**config.mk**
```make
export PLATFORM = asap7
export DESIGN_NAME = seq_divider
export DESIGN_NICKNAME = d
export VERILOG_FILES = /design/src/rtl/seq_divider.sv
export SDC_FILE = /design/constraint.sdc
export NUM_CORES = 1
export LEC_CHECK = 0
export BUFFER_PORTS_ARGS = -buffer_cell BUFx2_ASAP7_75t_R
export CAP_MARGIN = 0
export CORE_ASPECT_RATIO = 1.4
export CORE_MARGIN = 3
export CORE_UTILIZATION = 50
export CORNER = TC
export DETAILED_ROUTE_END_ITERATION = 12
export PLACE_DENSITY = 0.82
export SYNTH_ARGS = -nofsm -noshare
export SYNTH_HDL_FRONTEND = slang
export SYNTH_SLANG_ARGS = --single-unit
```
**constraint.sdc**
```tcl
# times in ps, capacitances in fF
create_clock -name clk -period 355 [get_ports clk]
set_input_delay 0 -clock clk [delete_from_list [all_inputs] [get_ports clk]]
set_output_delay 0 -clock clk [all_outputs]
set_load 1 [all_outputs]
```
**src/rtl/seq_divider.sv**
```systemverilog
// Sequential restoring shift-subtract divider: a 2*d_width-bit dividend divided by a
// d_width-bit divisor, one shift/subtract pair per quotient bit, start/ready/done handshake.
module seq_divider #(
    parameter int d_width = 8
) (
    input  logic                   clk,
    input  logic                   reset,
    input  logic                   start,
    input  logic [2*d_width-1:0]   dividend,
    input  logic [d_width-1:0]     divisor,
    output logic [d_width-1:0]     quotient,
    output logic [d_width-1:0]     remainder,
    output logic                   ready,
    output logic                   done,
    output logic                   div_by_zero,
    output logic                   overflow
);

    localparam int P_W = $clog2(d_width + 1);

    typedef enum logic [2:0] {
        S_IDLE,
        S_CHECK,
        S_SHIFT,
        S_SUB,
        S_DONE
    } state_e;

    state_e             state_q, state_d;
    logic [d_width-1:0] r_q, r_d;
    logic [d_width-1:0] q_q, q_d;
    logic [d_width-1:0] b_q, b_d;
    logic               c_q, c_d;
    logic [P_W-1:0]     p_q, p_d;
    logic               dbz_q, dbz_d;
    logic               ovf_q, ovf_d;
    logic [d_width:0]   diff;

    // {C,R} < 2*B after every shift, so the sign bit of this difference is the borrow.
    assign diff = {c_q, r_q} - {1'b0, b_q};

    always_comb begin
        // NOTE: every next-state signal gets its hold value first so no path infers a latch.
        state_d = state_q;
        r_d     = r_q;
        q_d     = q_q;
        b_d     = b_q;
        c_d     = c_q;
        p_d     = p_q;
        dbz_d   = dbz_q;
        ovf_d   = ovf_q;

        unique case (state_q)
            S_IDLE: begin
                if (start) begin
                    r_d     = dividend[2*d_width-1:d_width];
                    q_d     = dividend[d_width-1:0];
                    b_d     = divisor;
                    c_d     = 1'b0;
                    p_d     = P_W'(d_width);
                    dbz_d   = 1'b0;
                    ovf_d   = 1'b0;
                    state_d = S_CHECK;
                end
            end
            S_CHECK: begin
                // Error results are zeroed here so the outputs stay purely registered.
                if (b_q == '0) begin
                    dbz_d   = 1'b1;
                    r_d     = '0;
                    q_d     = '0;
                    state_d = S_DONE;
                end else if (r_q >= b_q) begin
                    ovf_d   = 1'b1;
                    r_d     = '0;
                    q_d     = '0;
                    state_d = S_DONE;
                end else begin
                    state_d = S_SHIFT;
                end
            end
            S_SHIFT: begin
                {c_d, r_d, q_d} = {r_q, q_q, 1'b0};
                p_d             = p_q - P_W'(1);
                state_d         = S_SUB;
            end
            S_SUB: begin
                if (!diff[d_width]) begin
                    r_d    = diff[d_width-1:0];
                    q_d[0] = 1'b1;
                end
                c_d     = 1'b0;
                state_d = (p_q == '0) ? S_DONE : S_SHIFT;
            end
            S_DONE: begin
                state_d = S_IDLE;
            end
            default: begin
                state_d = S_IDLE;
            end
        endcase
    end

    // NOTE: sequential state uses non-blocking assignments only, and every register,
    // including the datapath, is cleared by the asynchronous reset.
    always_ff @(posedge clk or negedge reset) begin
        if (!reset) begin
            state_q <= S_IDLE;
            r_q     <= '0;
            q_q     <= '0;
            b_q     <= '0;
            c_q     <= 1'b0;
            p_q     <= '0;
            dbz_q   <= 1'b0;
            ovf_q   <= 1'b0;
        end else begin
            state_q <= state_d;
            r_q     <= r_d;
            q_q     <= q_d;
            b_q     <= b_d;
            c_q     <= c_d;
            p_q     <= p_d;
            dbz_q   <= dbz_d;
            ovf_q   <= ovf_d;
        end
    end

    assign quotient    = q_q;
    assign remainder   = r_q;
    assign ready       = (state_q == S_IDLE);
    assign done        = (state_q == S_DONE);
    assign div_by_zero = dbz_q;
    assign overflow    = ovf_q;

endmodule

```
---- Word-level counts from Yosys, hierarchy flattened ----
Cells that the tools add are included.
word-level totals
  output and inout bits ................... 20
  flip-flop bits (word level) ............. 34
cells by class
  equal/unequal tests ..................... 10
  reduce and logical (&&, ||, !) cells .... 15
  $add $sub $neg .......................... 2
  order comparisons ....................... 1
  mux-type cells .......................... 23
operators by type and width
  operator                                                            count
  8-bit 2-to-1 mux                                                    5
  8-bit case mux with 4 select lines                                  1
  7-bit case mux with 3 select lines                                  1
  3-bit 2-to-1 mux                                                    4
  3-bit case mux with 4 select lines                                  1
  2-bit inequality test, second input constant                        5
  9-bit by 8-bit subtractor with 9-bit output                         1
  8-bit greater-or-equal comparator                                   1
  8-bit logical NOT                                                   1
  4-bit case mux with 2 select lines                                  1
  4-bit AND reduction                                                 2
  3-bit by 2-bit == test with 1-bit output, second input constant     2
  2-bit AND reduction                                                 3
  3-bit AND reduction                                                 2
  3-bit nonzero test                                                  2
  1-bit 2-to-1 mux                                                    5
  4-bit logical NOT                                                   1
  4-bit 2-to-1 mux                                                    1
  1-bit case mux with 2 select lines                                  2
  1-bit case mux with 4 select lines                                  1
  2-bit nonzero test                                                  2
  4-bit nonzero test                                                  1
  4-bit by 1-bit subtractor with 4-bit output, second input constant  1
  3-bit by 1-bit == test with 1-bit output, second input constant     1
  other kinds (4)                                                     4

---- Longest topological paths before layout ----
Gate-level depths: netlist of run 1.
  depth after elaboration ................. 4
  depth in mapped cells ................... 10
  gate-level depth less buffers ........... 9

---- Worst setup path before layout of run 1 ----
OpenSTA, ideal clock, no wires.
  path kind ............................... reg2reg
  start point ............................. register b_q[0]
  end point ............................... register q_q[3] (netlist: quotient[3])
  stages on the path, launching flop included .. 11
  setup time .............................. 26.8 ps
  setup slack ............................. 3.9 ps
  buffers on the path ..................... 1
  data arrival time ....................... 324.3 ps
  cells stage by stage .................... DFFASRHQNx1 INVx1 AND2x2 FAx1 MAJx2 OA211x2 OR3x1 OAI21x1 BUFx4f AOI221x1 AOI21x1
on the way
  longest elaborated chain between the ends .. 3
  elaborated cells on any way between the ends .. 6
  those cells by class .................... 1 x order compare; 1 x eq/ne; 2 x mux; 2 x reduce/logical
RTL lines
  item                                                                                               line    RTL
  start, declared                                                                                    32      logic [d_width-1:0] b_q, b_d;
  start signal, assigned                                                                             111     b_q <= '0;
  start signal, assigned                                                                             120     b_q <= b_d;
  8-bit greater-or-equal comparator / 8-bit logical NOT (equally long branches)                      73, 68
  3-bit inequality test (no source line) / 8-bit 2-to-1 mux (equally long branches)                  -
  3-bit AND reduction (no source line) / 7-bit case mux with 3 select lines (equally long branches)  -
  end signal, assigned                                                                               119     q_q <= q_d;
  end, declared                                                                                      31      logic [d_width-1:0] q_q, q_d;
Parallel ways exist; a longest one is shown, timed or not.
A chain may end at the register's enable or synchronous reset.

---- Final worst setup path of run 1 ----
  start point ............................. register b_q[0]
  end point ............................... register r_q[7] (netlist: remainder[7])
on the way
  longest elaborated chain between the ends .. 3
  elaborated cells on any way between the ends .. 9
  those cells by class .................... 1 x add/sub; 1 x order compare; 2 x eq/ne; 3 x mux; 2 x reduce/logical
RTL lines
  item                                                                              line  RTL
  9-bit by 8-bit subtractor with 9-bit output, or another cell as far along         40    assign diff = {c_q, r_q} - {1'b0, b_q};
  8-bit 2-to-1 mux, or another cell as far along                                    88    if (!diff[d_width]) begin
  8-bit case mux with 4 select lines / 4-bit AND reduction (equally long branches)  -
  end signal, assigned                                                              118   r_q <= r_d;
  end, declared                                                                     30    logic [d_width-1:0] r_q, r_d;
Parallel ways exist; a longest one is shown, timed or not. The select of a mux whose other input is x is not followed.

==> summary.txt, run 1 <==
Outcome
  • Status: finished clean

Global routing
  • GRT Total Usage: 0.0548
  • Grt ovf: 0
  • Global-route wire length before repair: 1440 µm
  • Largest net degree at the start of global routing: 35
  • Vias in the first global route: 2,853

Power
  • Leak pwr: 32.5 nW
  • Pwr Total: 0.00117 W
  • Worst vdd ir: 6.72 mV
  • PwrDens: 24,600 nW/µm²

Finish
  • Multi-input logic area: 18.9 µm²
  • N_diodes: 0
  • Area Growth Syn to Fin: 37.1%
  • Share of cells above drive strength 1: 0.491
  • Fillers: 334
  • Layout net count: 430
  • Register Area: 12.9 µm²
  • Core Util, Final: 0.721

Setup path
  • Critical setup path kind: register to register
  • RR Startpoint: b_q[0]
  • Worst r2r dst: remainder[7]
  • Crit end category: register
  • Reg2Reg Depth: 9
  • Worst Path Arrival: 397 ps
  • R2R Setup Slk: 7 ps
  • WP data required: 404 ps
  • Critical Path Start: b_q[0]
  • Crit path to: remainder[7]
  • Crit-path max FO: 5
  • Setup crit start kind: register

Logic synthesis
  • Ys flop type: DFFASRHQNx1
  • Synth unique cells: 42
  • Gate Count Post-Synth: 247
  • Synth async-reset ratio: 1.00
  • Synth Register Bits: 34
  • Syn_area_per_cell: 0.140 µm²
  • Register area share after synthesis: 0.372
  • YS warnings: 1
  • Post-Syn Area: 34.6 µm²

Timing
  • Final hold violation count: 0
  • Max-slew violation count: 0
  • Least-Margin Pin Slew: 153 ps
  • Fmax: 2870 MHz
  • Final worst-path cycle share: 0.980
  • Max transition margin: 0.522
  • Final clock skew: 4.69 ps
  • Finish-stage setup viols: 0
  • RSZ-0062 raised after global routing: yes
  • Min Tclk post-route: 348 ps
  • Hold_ws: 0.640 ps

Floorplan
  • Die boundary height: 15.8 µm
  • Num ports: 47
  • Core Footprint: 65.8 µm²
  • # rows: 35
  • Die width: 13.0 µm
  • Initial core utilization: 0.526
  • Die ar.: 207 µm²

Flow run
  • Max-cap violation count: 0

Route
  • Vias: 3,040
  • Total Routed Length: 930 µm
  • Remaining DRCs: 0
  • Pre-Repair DR Iteration Count: 4
  • Vias per std cell: 6.43
  • Antenna Nets Post-Route: 0
  • DRT iter0 DRCs: 77
  • WL/cell: 1.97 µm

Clock tree
  • Clock buffer depth: 2
  • Clock transition at path regs: 32 ps
  • TritonCTS clock tree: done
  • Sink Count: 34
  • Worst-skew pair later-pin latency: 53 ps
  • CTS H-tree lvls: 2
  • Root buf cell: BUFx2
  • TritonCTS buffer count: 5

Worst hold path
  • Hold Path Class: input pin to asynchronous set/reset pin

Place
  • Dpl hpwl: 681 µm
  • Routability congestion estimate from global placement: 0.512
  • I/O Buffers: 46
-- worst max-delay path: stages (launching register included) --
cell	delay, ps
DFFASRHQNx1	66
INVx1	18
AND2x2	24
FAx1	25
MAJx2	41
OA211x2	37
OA21x2	28
AO21x2	35
AND2x2	25
OR5x1	45
-- Yosys cell counts, types with 2 or more instances --
| cell type | number | area, µm² |
|---|---|---|
| AOI22x1 | 2 | 0.292 |
| BUFx3 | 5 | 0.437 |
| AOI21x1 | 13 | 1.52 |
| AO221x1 | 3 | 0.437 |
| OR2x2 | 3 | 0.262 |
| INVx3 | 2 | 0.146 |
| AO32x1 | 6 | 0.700 |
| AND4x1 | 4 | 0.408 |
| NAND2x1 | 14 | 1.22 |
| INVx2 | 5 | 0.292 |
| AO222x2 | 2 | 0.350 |
| OR3x1 | 6 | 0.525 |
| XNOR2x1 | 3 | 0.525 |
| NOR3x1 | 3 | 0.481 |
| AOI221x1 | 7 | 1.43 |
| BUFx6f | 4 | 0.583 |
| AO22x1 | 3 | 0.394 |
| AND5x1 | 2 | 0.233 |
| INVx1 | 27 | 1.18 |
| OA211x2 | 4 | 0.467 |
| AND3x1 | 18 | 1.57 |
| MAJx2 | 2 | 0.262 |
| OA21x2 | 11 | 1.12 |
| AND2x2 | 18 | 1.57 |
| OAI21x1 | 3 | 0.350 |
| AO21x1 | 18 | 1.57 |
| DFFASRHQNx1 | 34 | 12.9 |
| BUFx2 | 3 | 0.219 |
| XNOR2x2 | 6 | 0.962 |
| NOR2x1 | 4 | 0.350 |
-- metal layers --
metal  global-route usage  wire (µm)  vias up
M1                      -          -     1145
M4                 0.0333        129       32
M6                      0          0        0
M2                 0.0952        261     1692
M5                 0.0133         32        0
M3                  0.123        506      171
M7                      0          0        -
-- sequential cells by signal, summed over array words and instances, names as in the netlist --
signal and cells:
div_by_zero 1, overflow 1, remainder 8, p_q 4
quotient 8, state_q 3, c_q 1, b_q 8
-- cell type report --
class | count | area share
multi-input combinational | 166 | 0.398
clock buffer | 8 | 0.0172
tie | 34 | 0.0313
sequential | 34 | 0.272
timing repair buffer | 127 | 0.205
inverter | 34 | 0.0341
tap | 70 | 0.0430
-- placed cells by master, fill, tap and decap left out, types with 3 or more instances in the layout --
| cell | count |
|---|---|
| NAND2x1 | 14 |
| AOI21x1 | 13 |
| DFFASRHQNx1 | 34 |
| OA21x2 | 11 |
| OAI21x1 | 4 |
| INVx1 | 27 |
| AO221x1 | 3 |
| XNOR2x2 | 6 |
| OR3x1 | 5 |
| AND2x2 | 18 |
| OR2x2 | 3 |
| AND3x1 | 18 |
| AO32x1 | 6 |
| OA211x2 | 4 |
| AO21x1 | 17 |
| XNOR2x1 | 3 |
| BUFx2 | 109 |
| BUFx3 | 22 |
| NOR2x1 | 4 |
| INVx2 | 5 |
| TIEHIx1 | 34 |
| AND4x1 | 4 |
| NOR3x1 | 3 |
| AOI221x1 | 7 |
-- metrics by stage --
step / area, µm² / setup TNS, ps / worst slack [ps] / instances
after detailed placement: 41.4 / -41.4 / -7.33 / 398
after floorplan: 36.1 / 0 / 3.93 / 280
after CTS: 46.5 / -0.450 / -0.450 / 463
after global placement: 41.4 / 0 / 1.62 / 398
after global routing: 47.5 / -2.15 / -0.614 / 473
final: 47.5 / 0 / 7.11 / 473
-- power breakdown --
part           internal (W)  switching, W
registers          0.000197     0.0000636
logic              0.000430      0.000402
clock network     0.0000382     0.0000390
-- worst min path at each step --
stage / start / to
2_1_floorplan: reset / b_q[0]
3_3_place_gp: dividend[7] / quotient[7]
3_5_place_dp: dividend[5] / quotient[5]
4_1_cts: dividend[1] / quotient[1]
5_1_grt: dividend[0] / quotient[0]
6_report: reset / p_q[0]
-- what timing repair did --
action                     4_1_cts  5_1_grt
hold buffers                    54        3
hold endpoints to repair        56        3
gates cloned                     0        1
pin swaps                        0        3
gates resized for setup          1        4
setup buffers                    3        6
setup endpoints to repair        8       13
-- kinds of logic after synthesis --
kind of cell    Yosys count  share of synthesized area
compound gates           79                      0.285
xor+xnor                 10                     0.0476
simple gates             73                      0.195
other cells               1                    0.00126
fa+ha+maj                 3                     0.0135
flops                    34                      0.372
buf+inv                  47                     0.0859
Note: power is estimated with default switching activity, not from simulation.
==> inputs of run 2 (changes only) <==
BUFFER_PORTS_ARGS = -buffer_cell BUFx3_ASAP7_75t_R   (was -buffer_cell BUFx2_ASAP7_75t_R)
HOLD_SLACK_MARGIN = 6.0   (was default)
==> run 2 against run 1 <==
  * Non-clock buffer count is 15 higher
  * Cell count is 3.2% higher
  * Largest power group unchanged
  * Fmax hardly changed
  * Critical path depth stayed put
  * Count of clock-buffer cells in the layout stayed put
  * Combinational power is 2.8% higher
  * Sequential power hardly changed
  * Sequential share of layout area is 0.90 points lower
  * Critical endpoint is now remainder[1]
  * Register-to-register slack hardly changed
  * Clock skew is 0.95 ps higher
  * Largest cell class unchanged
  * First-iteration DRC count is 9.1% lower
==> summary.txt, run 2 (same netlist as run 1, synthesis figures left out) <==
Outcome
  • Status: finished clean

Worst hold path
  • Hold Path Origin: dividend[2]
  • Cell count of the worst hold path: 6
  • Hold Path Class: input pin to register
  • Hold Path Sink: quotient[2]

Finish
  • Share of cells above drive strength 1: 0.507 (+0.0159)
  • Fillers: 349 (+4.5%)
  • Most frequent cells in the layout: BUFx2 (79), BUFx3 (69), DFFASRHQNx1 (34), TIEHIx1 (34), INVx1 (27)
  • Core Util, Final: 0.746 (+0.0246)
  • Layout net count: 445 (+3.5%)
  • Multi-input logic area: 18.9 µm² (about the same)
  • N_diodes: 0 (unchanged)
  • Commonest non-fill, non-tap cell in the layout: BUFx2
  • Register Area: 12.9 µm² (unchanged)
  • Area Growth Syn to Fin: 41.7%

Setup path
  • WP data required: 391 ps (-13 ps)
  • Worst Path Arrival: 384 ps (-13 ps)
  • CP dominant cell by count: OA21x2
  • Crit-path cells: INVx1 > AND2x2 > FAx1 > MAJx2 > OA211x2 > OA21x2 > AOI21x1 > AO221x1 > OA21x2
  • Setup crit start kind: register
  • CP peak stage delay: 66 ps (about the same)
  • Worst r2r dst: remainder[1]
  • RR Startpoint: b_q[0]
  • Crit-path max FO: 9 (+4)
  • Crit end category: register
  • CP max-delay cell: DFFASRHQNx1
  • Critical setup path kind: register to register
  • Reg2Reg Depth: 9 (unchanged)
  • R2R Setup Slk: 7 ps (about the same)

Clock tree
  • TritonCTS buffer count: 5 (unchanged)
  • Clock buffer depth: 2 (unchanged)
  • Root buf cell: BUFx2
  • Clock transition at path regs: 34 ps (+2 ps)
  • CTS H-tree lvls: 2 (unchanged)
  • Worst-skew pair later-pin latency: 53 ps (about the same)
  • TritonCTS clock tree: done
  • Sink Count: 34 (unchanged)

Floorplan
  • Die boundary height: 15.8 µm (unchanged)
  • # rows: 35 (unchanged)
  • Initial core utilization: 0.526 (unchanged)
  • Die ar.: 207 µm² (unchanged)
  • Die width: 13.0 µm (unchanged)
  • Num ports: 47 (unchanged)
  • Core Footprint: 65.8 µm² (unchanged)

Route
  • WL/cell: 1.94 µm (-1.2%)
  • Pre-Repair DR Iteration Count: 4 (unchanged)
  • Remaining DRCs: 0 (unchanged)
  • DRT iter0 DRCs: 70 (-9.1%)
  • Antenna Nets Post-Route: 0 (unchanged)
  • Vias per std cell: 6.34 (-1.4%)
  • Total Routed Length: 948 µm (+1.9%)
  • Vias: 3,092 (+1.7%)

Timing
  • Hold_ws: 12.7 ps (+12.1 ps)
  • Final worst setup slack: 7.22 ps (+0.116 ps)
  • Max transition margin: 0.511 (-0.0112)
  • Finish-stage setup viols: 0 (unchanged)
  • Fmax: 2880 MHz (about the same)
  • Min Tclk post-route: 348 ps (-0.116 ps)
  • Final clock skew: 5.64 ps (+0.948 ps)
  • Max-slew violation count: 0 (unchanged)
  • Final worst-path cycle share: 0.980 (about the same)
  • Setup TNS: 0 ps (unchanged)
  • Least-Margin Pin Slew: 157 ps (+3.59 ps)
  • Final hold violation count: 0 (unchanged)

Power
  • Leak pwr: 34.8 nW (+7.3%)
  • Worst vdd ir: 6.58 mV (-2.1%)
  • PwrDens: 24,300 nW/µm² (-1.5%)

Place
  • Dpl ws: -2.70 ps (+4.63 ps)
  • Dpl hpwl: 684 µm (+0.37%)
  • Routability congestion estimate from global placement: 0.527 (+2.9%)
  • I/O Buffers: 46 (unchanged)

Global routing
  • GRT Total Usage: 0.0553 (+0.000450)
  • Largest net degree at the start of global routing: 35 (unchanged)
  • Global-route wire length before repair: 1450 µm (+0.97%)
  • Vias in the first global route: 2,947 (+3.3%)
  • Grt ovf: 0 (unchanged)

Flow run
  • Max-cap violation count: 0 (unchanged)
[run 2: changes by cell type in the layout (fill, tap and decap cells not counted)]
cell / before / now
AO22x1: 2 / 3
AO22x2: 2 / 1
BUFx2: 109 / 79
BUFx3: 22 / 69
BUFx6f: 2 / 0
[run 2: report_power, final]
part,switching [W],total [W],internal [W]
clock,0.0000382,0.0000764,0.0000382
combinational,0.000408,0.000855,0.000447
sequential,0.0000628,0.000260,0.000197
[run 2: worst max-delay path by stage]
| stage | slack (ps) | start | depth (start not counted) | end |
|---|---|---|---|---|
| floorplan | 4 | b_q[0] | 10 | quotient[3] |
| CTS | 1 | b_q[0] | 10 | remainder[5] |
| detailed placement | -3 | b_q[0] | 9 | quotient[1] |
| global route | -2 | b_q[0] | 9 | remainder[1] |
| finish | 7 | b_q[0] | 9 | remainder[1] |
| global placement | 2 | b_q[0] | 9 | quotient[3] |
[run 2: layout make-up]
class                   count  area share
repair buffers            142       0.231
flip-flops and latches     34       0.263
tie cells                  34      0.0303
multi-input cells         166       0.384
well taps                  70      0.0416
inverters                  34      0.0330
clock buffers               8      0.0166
[run 2: per-layer routing]
metal  global-route usage  share of wire  wire length, µm  vias up
M2                 0.0948           0.28              264     1676
M6                      0              0                0        0
M7                      0              0                0        -
M3                  0.125           0.54              512      206
M5                 0.0164          0.039               37        0
M1                      -              -                -     1176
M4                 0.0307           0.14              133       34
[run 2: metrics by stage]
step | instance area, µm² | instances | power, W
6_report | 49.1 | 488 | 0.00119
5_1_grt | 49.1 | 488 | 0.00123
4_1_cts | 48.6 | 483 | 0.00116
3_5_place_dp | 42.3 | 400 | 0.00104
3_3_place_gp | 42.3 | 400 | 0.00103
2_1_floorplan | 36.1 | 280 | 0.000897
[run 2: worst max-delay path: cells and delay by family (launching register included)]
kind / cells / cell delay, ps
buffers and inverters: 1 / 18
DFF: 1 / 66
and+or+nand+nor: 1 / 24
adders and majority gates: 2 / 61
AOI/OAI and AO/OA: 5 / 161
[run 2: timing repair]
item | 4_1_cts | 5_1_grt
setup buffers | 2 | 4
cloned | 0 | 1
endpoints found under the hold margin | 58 | 0
endpoints found under the setup margin | 7 | 15
hold buffers | 73 | 0
pin swaps | 0 | 0
resized for setup | 0 | 2
